[src/rtl/rca_seg_sequencer.sv]
// Multi-cycle wide adder controller: streams OP_W-bit operands through one shared
// SEG_W-bit ripple-carry adder, LSB segment first, carry chained through carry_q.
module rca_seg_sequencer #(
  parameter int SEG_W = 25,
  parameter int NSEG  = 4,
  localparam int OP_W = SEG_W * NSEG
) (
  input  logic              clk,
  input  logic              rst,
  input  logic              in_valid,
  output logic              in_ready,
  input  logic [OP_W-1:0]   in_a,
  input  logic [OP_W-1:0]   in_b,
  input  logic              in_cin,
  output logic [SEG_W-1:0]  add_a,
  output logic [SEG_W-1:0]  add_b,
  output logic              add_cin,
  input  logic [SEG_W:0]    add_sum,
  output logic              out_valid,
  input  logic              out_ready,
  output logic [OP_W:0]     out_sum,
  output logic [1:0]        state_dbg
);

  localparam int IDX_W = (NSEG > 1) ? $clog2(NSEG) : 1;

  typedef enum logic [1:0] {
    S_IDLE = 2'd0,
    S_RUN  = 2'd1,
    S_DONE = 2'd2
  } state_t;

  state_t            state;
  logic [IDX_W-1:0]  seg_idx;
  logic              carry_q;
  logic [OP_W-1:0]   a_q;
  logic [OP_W-1:0]   b_q;
  int                seg_base;
  logic              last_seg;

  // Handshakes: a transfer happens on a rising edge where valid && ready are both
  // high; valid never waits on ready, and a held valid keeps its payload stable.
  assign in_ready  = (state == S_IDLE) && !rst;
  assign state_dbg = state;
  assign seg_base  = int'(seg_idx) * SEG_W;
  assign last_seg  = (seg_idx == IDX_W'(NSEG - 1));

  // Adder inputs are idle-zero outside RUN so the external adder sees no toggling.
  always_comb begin
    add_a   = '0;
    add_b   = '0;
    add_cin = 1'b0;
    if (state == S_RUN) begin
      add_a   = a_q[seg_base +: SEG_W];
      add_b   = b_q[seg_base +: SEG_W];
      add_cin = carry_q;
    end
  end

  always_ff @(posedge clk) begin
    if (rst) begin
      state     <= S_IDLE;
      seg_idx   <= '0;
      carry_q   <= 1'b0;
      a_q       <= '0;
      b_q       <= '0;
      out_sum   <= '0;
      out_valid <= 1'b0;
    end else begin
      case (state)
        S_IDLE: begin
          if (in_valid && in_ready) begin
            a_q     <= in_a;
            b_q     <= in_b;
            carry_q <= in_cin;
            seg_idx <= '0;
            state   <= S_RUN;
          end
        end
        S_RUN: begin
          out_sum[seg_base +: SEG_W] <= add_sum[SEG_W-1:0];
          carry_q                    <= add_sum[SEG_W];
          if (last_seg) begin
            out_sum[OP_W] <= add_sum[SEG_W];
            seg_idx       <= '0;
            out_valid     <= 1'b1;
            state         <= S_DONE;
          end else begin
            seg_idx <= seg_idx + IDX_W'(1);
          end
        end
        S_DONE: begin
          if (out_ready) begin
            out_valid <= 1'b0;
            state     <= S_IDLE;
          end
        end
        default: state <= S_IDLE;
      endcase
    end
  end

endmodule

[config.mk]
export PLATFORM = ihp-sg13g2
export DESIGN_NAME = rca_seg_sequencer
export DESIGN_NICKNAME = d
export VERILOG_FILES = /design/src/rtl/rca_seg_sequencer.sv
export SDC_FILE = /design/constraint.sdc
export NUM_CORES = 1
export LEC_CHECK = 0
export BUFFER_PORTS_ARGS = -buffer_cell sg13g2_buf_2
export CAP_MARGIN = 0
export CORE_MARGIN = 22
export CORE_UTILIZATION = 59
export DETAILED_ROUTE_END_ITERATION = 6
export GPL_TIMING_DRIVEN = 0
export PLACE_DENSITY = 0.88
export SETUP_SLACK_MARGIN = 0.3
export SLEW_MARGIN = 10
export SYNTH_ARGS = -nofsm -noshare
export SYNTH_HDL_FRONTEND = slang
export SYNTH_SLANG_ARGS = --single-unit
export TNS_END_PERCENT = 1
[constraint.sdc]
create_clock -name clk -period 3.4 [get_ports clk]
set_input_delay 0.68 -clock clk [delete_from_list [all_inputs] [get_ports clk]]
set_output_delay 0.68 -clock clk [all_outputs]
set_load 0.01 [all_outputs]
==> results.cfg, run 1 <==
[cts]
clockBufferDepth = 3
cts.sinks = 307
postCtsSetupBuffers = 0
cts_hold_buf = 0
post_cts_resized = 0
clk_latency_ns = 0.31
tritoncts = built
root_buffer = buf_8
cts-buffers-inserted = 48
htreeDepth = 3
path_clk_slew_ns = 0.03

[sta]
fmax_mhz = 372
fin_crit_ns = 2.69
setup_violations = 0
min_period_over_period_pct = 79.0
tns_ns = 0
fin_ws_ns = 0.714
hold_viol = 0
drv_slew = 0
clock_skew_ns = 0.00974
fanout_violations = 0
slew_headroom_pct = 74.3
rsz0062_at_grt = no
tightest_slew_ns = 0.646

[pwr]
pwr_density_cell_nw_per_um2 = 250
ir_worst_vdd_uv = 3030
leakagePower_nw = 959

[yosys]
synth_area_um2 = 28100
avgSynthCellArea_um2 = 22.8
synth_area_leaders = dfrbpq_1 (54%), mux2_1 (16%), nor2b_1 (9.0%), mux4_1 (6.8%), buf_16 (3.7%)
synth_top_area_cell = dfrbpq_1
synth_seq_cells = 307
ys_types = 28
yosysTopAreaCellShare_pct = 53.6
ys_seq_area_share_pct = 53.6
yosys_warnings = 1
synthCells = 1232

[floorplan]
die_height_um = 262
tap_cells = 0
dieWidth_um = 262
dieArea_um2 = 68700
design.portCount = 387
rows = 57
core-area_um2 = 47000
initial_utilization_pct = 59.8

[min_path]
hold_path_class = flip-flop to flip-flop
worstHoldPathCells = 2
hold_path_end = out_sum[38]
hold_start = out_sum[38]

[place]
pre_cts_slack_ns = 0.790
hpwl_um = 59600
gp_congestion = 0.632
io_buffers = 385

[setup_path]
r2r_slack_ns = 1.41
r2r-end = b_q[45]
critical_path_class = flip-flop to output port
cp_data_required_time_ns = 2.72
cp-end-kind = output port
arrival_ns = 2.01
critPathMaxFanout = 8
cp-start-kind = flip-flop
r2r_cells = 9
r2r_start = state_dbg[1]

[global_routing]
antenna_found_initial = 0
grt_max_degree = 9
grt_pass1_wl_um = 103000
gr-total-overflow = 0
grt_pass1_vias = 12520
grt_usage_pct = 13.5

[routing]
via_per_inst = 5.69
antenna_left = 0
drc = 0
wl_per_cell_um = 34.7
first_iter_violations = 741
first_pass_iters = 5
vias = 11817
routed_wl_um = 72100

[run_status]
status = completed

[final_layout]
syn2layout_area_growth_pct = 30.4
drive_above_1_share_pct = 24.2
diodes = 0
layout_commonest_cell = buf_2
layout_common_cells = buf_2 (417), dfrbpq_1 (307), tiehi (307), nor2b_1 (277), mux2_1 (251)
final_nets = 2308

[run]
cap_violations = 0
## how the worst max path moves through the flow
stage	to	depth (start not counted)	from	slack, ns
detailed placement	b_q[71]	10	rst	0.79
global placement	add_b[1]	7	state_dbg[0]	1.58
CTS	add_b[22]	8	seg_idx[1]	0.71
floorplan	in_ready	3	rst	1.76
finish	add_b[22]	8	seg_idx[1]	0.71
global route	add_a[12]	8	seg_idx[1]	0.60
## layout make-up
class / count / area, um2
sequential: 307 / 15000
multi-input combinational: 806 / 11100
fill: 1724 / 10300
timing repair buffer: 489 / 4250
tie: 307 / 2230
clock buffer: 50 / 2070
buffer: 112 / 1870
inverter: 6 / 38.1
## through the flow
| stage | cells | hold WS [ns] | cell area (um2) | utilization (%) | power, mW |
|---|---|---|---|---|---|
| finish | 2077 | 0.311 | 36600 | 78.0 | 9.14 |
| global route | 2077 | 0.326 | 36600 | 78.0 | 9.33 |
| CTS | 2077 | 0.308 | 36600 | 78.0 | 9.13 |
| detailed placement | 2027 | 0.300 | 34500 | 73.6 | 6.17 |
| global placement | 1923 | 0.294 | 33800 | 72.0 | 6.10 |
| floorplan | 1538 | 0.294 | 30300 | - | 5.83 |
## cell usage after synthesis, drive strengths merged
cell type    n
a221oi       2
dfrbpq     307
nand3b       2
or3          2
tiehi        1
buf        112
nand3       27
nand2        2
nand4       25
o21ai       53
mux4        50
a21oi       52
nand2b       2
and2        52
inv          6
nor4         1
a22oi        2
nor3         3
nor2         3
nor2b      277
mux2       251
## power breakdown
part | internal (mW) | switching, mW
registers | 5.15 | 0.0688
logic | 0.536 | 0.398
clock network | 1.94 | 1.05
total | 7.62 | 1.52
## kinds of logic after synthesis
logic type	after synthesis	share of synthesized area [%]
flip-flops	307	53.6
buffers and inverters	118	6.81
multiplexers	301	23.0
other	1	0.0259
AO/OA/AOI/OAI	109	3.57
AND/OR/NAND/NOR	396	13.0
## registers in the layout, summed over array words and instances, names as in the netlist
name	count
b_q	100
a_q	100
out_valid	1
state_dbg	2
seg_idx	2
carry_q	1
out_sum	101
## worst max-delay path, stage by stage (launching register included)
cell and delay, ns:
dfrbpq_1 0.17, buf_2 0.10, buf_4 0.12, buf_1 0.38, buf_2 0.23, buf_1 0.29
mux4_1 0.21, and2_1 0.10, buf_2 0.10
## routing by layer
layer | GRT usage [%] | routed length [um] | part of all wire [%] | vias to the layer above
Metal3 | 21.2 | 31800 | 44 | 342
Metal5 | 0 | 40 | 0.056 | -
Metal2 | 33.3 | 37200 | 52 | 5475
Metal4 | 0.868 | 3000 | 4.2 | 4
Metal1 | - | - | - | 5996
(Power assumes the default switching activity.)
==> run 2: changes to the inputs <==
Settings changed: CORE_UTILIZATION 59 to 55, PLACE_DENSITY 0.88 to 0.82.
Clock period 3.4 ns to 2.56 ns, I/O delays scaled along.
==> run 2 against run 1 <==
Effect of this change:
- core utilization fell by 5.2 points
- setup slack lost 0.41 ns
- via count shrank 1.9%
- critical path depth decreased by 1
- clock-buffer cell count unchanged
- sequential cell count is the same
- register-to-register slack worse by 0.88 ns
- routed wire length decreased by 0.60%
- die area rose by 6.0%
- sequential share of layout area is essentially flat
- sequential power up 33%
- first-iteration DRC count shrank 5.8%
- highest routed layer unchanged
==> results.cfg, run 2 (synthesis gave the netlist of run 1 again) <==
[sta]
setup_violations = 0
fin_crit_ns = 2.26
hold_viol = 0
clock_skew_ns = 0.00741
slew_headroom_pct = 73.4
fanout_violations = 0
drv_slew = 0
rsz0062_at_grt = yes
fmax_mhz = 443
tns_ns = 0
min_period_over_period_pct = 88.3
tightest_slew_ns = 0.666
fin_ws_ns = 0.300

[cts]
tritoncts = built
root_buffer = buf_8
post_cts_resized = 7
clockBufferDepth = 3
cts_hold_buf = 0
clk_latency_ns = 0.31
postCtsSetupBuffers = 0
cts.sinks = 307
cts-buffers-inserted = 48
htreeDepth = 3
path_clk_slew_ns = 0.03

[setup_path]
cp-start-kind = flip-flop
arrival_ns = 1.75
critPathLaunch = seg_idx[0]
cp-end-kind = output port
critical_path_class = flip-flop to output port
critPathMaxFanout = 8
r2r_start = state_dbg[1]
cp_data_required_time_ns = 2.05
r2r_slack_ns = 0.53

[pwr]
ir_worst_vdd_uv = 14800
leakagePower_nw = 1130
clockPowerShare_pct = 32.8
swShare_pct = 16.7
switchingPower_mw = 2.03
pwr_density_cell_nw_per_um2 = 332
p_seq_share_pct = 57.0
power.internal_mw = 10.1
combPwrFrac_pct = 10.2

[place]
hpwl_um = 59500
gp_congestion = 0.600
postPlaceCellArea_um2 = 34500
dp_cells = 2027
pre_cts_slack_ns = 0.0458
io_buffers = 385

[final_layout]
diodes = 0
finalNonFillerCells = 2077
finish.utilization_pct = 72.8
final_nets = 2308
layout_commonest_cell = buf_2
largest_reg_flops = 101
drive_above_1_share_pct = 24.7
layout_common_cells = buf_2 (425), dfrbpq_1 (307), tiehi (307), nor2b_1 (277), mux2_1 (251)
top_regs = out_sum (101), a_q (100), b_q (100)
fin_area_um2 = 36600
largest-register = out_sum
syn2layout_area_growth_pct = 30.5

[global_routing]
grt_max_degree = 9
gr-total-overflow = 0
grt_usage_pct = 12.6
antenna_found_initial = 0
grt_pass1_vias = 12379
grt_pass1_wl_um = 102000

[min_path]
hold_start = out_sum[29]
hold_path_class = flip-flop to flip-flop

[floorplan]
dieWidth_um = 270
design.portCount = 387
tap_cells = 0
dieArea_um2 = 72900
rows = 59
initial_utilization_pct = 55.8
core-area_um2 = 50300
die_height_um = 270

[routing]
antenna_left = 0
vias = 11589
drc = 0
via_per_inst = 5.58
first_iter_violations = 698
wl_per_cell_um = 34.5
first_pass_iters = 5
routed_wl_um = 71600

[run_status]
status = completed

[run]
cap_violations = 0
-- run 2: cell types whose count changed in the layout (fill, tap and decap cells not counted) --
cell	change
buf_2	+8
buf_4	+1
buf_1	-9
-- run 2: critical path, cell delays in order (launching register included) --
cell	delay (ns)
dfrbpq_1	0.17
buf_4	0.09
buf_2	0.15
buf_2	0.15
buf_1	0.37
mux4_1	0.32
and2_1	0.10
buf_2	0.09
-- run 2: per-layer routing --
layer   global-route usage (%)  routed length [um]  vias up
Metal5                       0                  25        -
Metal3                    20.2               32300      270
Metal4                   0.374                2110        4
Metal1                       -                   -     5980
Metal2                    31.0               37200     5335
-- run 2: stage by stage --
step           hold slack, ns  power [mW]
6_report                0.310        12.2
5_1_grt                 0.318        12.4
4_1_cts                 0.304        12.1
3_5_place_dp            0.296        8.20
3_3_place_gp            0.294        8.11
2_1_floorplan           0.294        7.75
-- run 2: final cells by class --
| type | count | area [um2] |
|---|---|---|
| sequential | 307 | 15000 |
| fill | 2151 | 13700 |
| multi-input combinational | 806 | 11100 |
| timing repair buffer | 489 | 4270 |
| tie | 307 | 2230 |
| clock buffer | 50 | 2070 |
| buffer | 112 | 1870 |
| inverter | 6 | 38.1 |
-- run 2: worst paths after layout --
check             cells past startpoint     endpoint
setup / recovery                      7     add_b[8]
hold reg to reg                       2  out_sum[29]
hold / removal                        2  out_sum[29]
setup reg to reg                      9      b_q[74]
-- run 2: power by group through the flow --
stage / sequential [mW] / combinational, mW / clock [mW]
global route: 6.94 / 1.32 / 4.15
global placement: 6.97 / 1.14 / 0
CTS: 6.93 / 1.23 / 3.99
detailed placement: 6.98 / 1.22 / 0
finish: 6.93 / 1.24 / 3.99
floorplan: 6.95 / 0.800 / 0
==> run 3: changes to the inputs <==
Settings changed: CORE_UTILIZATION 55 to 35, GPL_TIMING_DRIVEN 0 to 1, PLACE_DENSITY 0.82 to default.
==> run 3 against run 2 <==
Effect of this change:
- sequential share of layout area is 1.3 points higher
- first-iteration DRC count is 35% lower
- register-to-register slack hardly changed
- critical path type unchanged
- core utilization is 28 points lower
- total power is 1.3% higher
- clock power is 8.0% higher
==> results.cfg, run 3 (synthesis gave the netlist of run 1 again) <==
[run_status]
status = completed

[routing]
antenna_left = 0
first_iter_violations = 455
via_per_inst = 5.38
routed_wl_um = 66100
first_pass_iters = 5
drc = 0
wl_per_cell_um = 32.5
vias = 10932

[sta]
slew_headroom_pct = 64.6
fin_crit_ns = 2.07
setup_violations = 0
clock_skew_ns = 0.00619
tightest_slew_ns = 0.888
drv_slew = 0
fanout_violations = 0
rsz0062_at_grt = yes
min_period_over_period_pct = 80.7
hold_viol = 0
fmax_mhz = 484
fin_ws_ns = 0.494
tns_ns = 0

[setup_path]
critical_path_class = flip-flop to output port
cp_data_required_time_ns = 2.05
cp-end-kind = output port
cp-start-kind = flip-flop
arrival_ns = 1.55
critPathMaxFanout = 8

[final_layout]
top_regs = out_sum (101), a_q (100), b_q (100)
layout_common_cells = buf_2 (396), dfrbpq_1 (307), tiehi (307), nor2b_1 (277), mux2_1 (251)
diodes = 0
syn2layout_area_growth_pct = 26.5
fin_area_um2 = 35500
drive_above_1_share_pct = 22.4
layout_commonest_cell = buf_2
largest-register = out_sum
num-fill-cells = 4597
largest_reg_flops = 101
final_nets = 2264

[cts]
cts_hold_buf = 0
cts.sinks = 307
root_buffer = buf_16
clk_latency_ns = 0.27
htreeDepth = 3
clockBufferDepth = 3
tritoncts = built
path_clk_slew_ns = 0.02
cts-buffers-inserted = 48

[place]
hpwl_um = 54300
pre_cts_slack_ns = 0.451
postPlaceCellArea_um2 = 33200
io_buffers = 386
gp_congestion = 0.621

[floorplan]
tap_cells = 0
core-area_um2 = 79100
initial_utilization_pct = 35.5
rows = 74
dieArea_um2 = 107000
die_height_um = 327
design.portCount = 387
dieWidth_um = 327

[global_routing]
grt_usage_pct = 7.92
grt_pass1_wl_um = 96000
grt_max_degree = 9
gr-total-overflow = 0
grt_pass1_vias = 12020
antenna_found_initial = 0

[pwr]
leakagePower_nw = 2950
power.internal_mw = 10.3
combPwrFrac_pct = 8.8
power.total_mw = 12.3
pwr_density_cell_nw_per_um2 = 347
ir_worst_vdd_uv = 3320
swShare_pct = 16.4
p_seq_share_pct = 56.3
clockPowerShare_pct = 35.0
switchingPower_mw = 2.02

[run]
cap_violations = 0

[min_path]
hold_path_class = flip-flop to flip-flop
run 3: cell type report:
class,instances,area (um2),area share (%)
repair buffers,557,4820,13.6
flip-flops and latches,307,15000,42.4
clock buffers,50,2270,6.39
inverters,6,38.1,0.107
tie cells,307,2230,6.27
multi-input cells,806,11100,31.3
run 3: what timing repair did:
item | 4_1_cts | 5_1_grt
gates resized for setup | 0 | 1
endpoints found under the setup margin | 0 | 12
setup buffers | 0 | 0
run 3: final timing paths:
kind                             startpoint           to  slack, ns  cells after the start
worst min register to register  out_sum[29]  out_sum[29]       0.31                      2
worst min-delay path            out_sum[29]  out_sum[29]       0.31                      2
worst max-delay path             seg_idx[0]    add_b[16]       0.49                      5
worst max register to register   seg_idx[1]  out_sum[56]       0.54                      5
run 3: per-layer routing:
| layer | up-vias | global-route usage, % | routed length [um] |
|---|---|---|---|
| Metal5 | - | 0 | 0 |
| Metal4 | 0 | 0 | 760 |
| Metal3 | 123 | 13.3 | 30900 |
| Metal2 | 4929 | 18.8 | 34400 |
| Metal1 | 5880 | - | - |
run 3: through the flow:
step,instances,util [%],hold WS [ns]
4_1_cts,2033,44.9,0.313
3_3_place_gp,1983,42.0,0.297
2_1_floorplan,1538,-,0.294
3_5_place_dp,1983,42.0,0.306
5_1_grt,2033,44.9,0.329
6_report,2033,44.9,0.309
run 3: power by group through the flow:
stage                     clock (mW)  sequential [mW]  combinational [mW]
after detailed placement           0             6.98                1.08
final                           4.31             6.93                1.08
after global routing            4.52             6.95                1.17
after global placement             0             6.98                1.07
after floorplan                    0             6.95               0.800
after CTS                       4.35             6.94                1.08
run 3: critical path, cell delays in order, from the launching register on:
cell      delay (ns)
dfrbpq_1        0.31
buf_2           0.22
buf_1           0.27
mux4_1          0.29
and2_1          0.09
buf_2           0.09
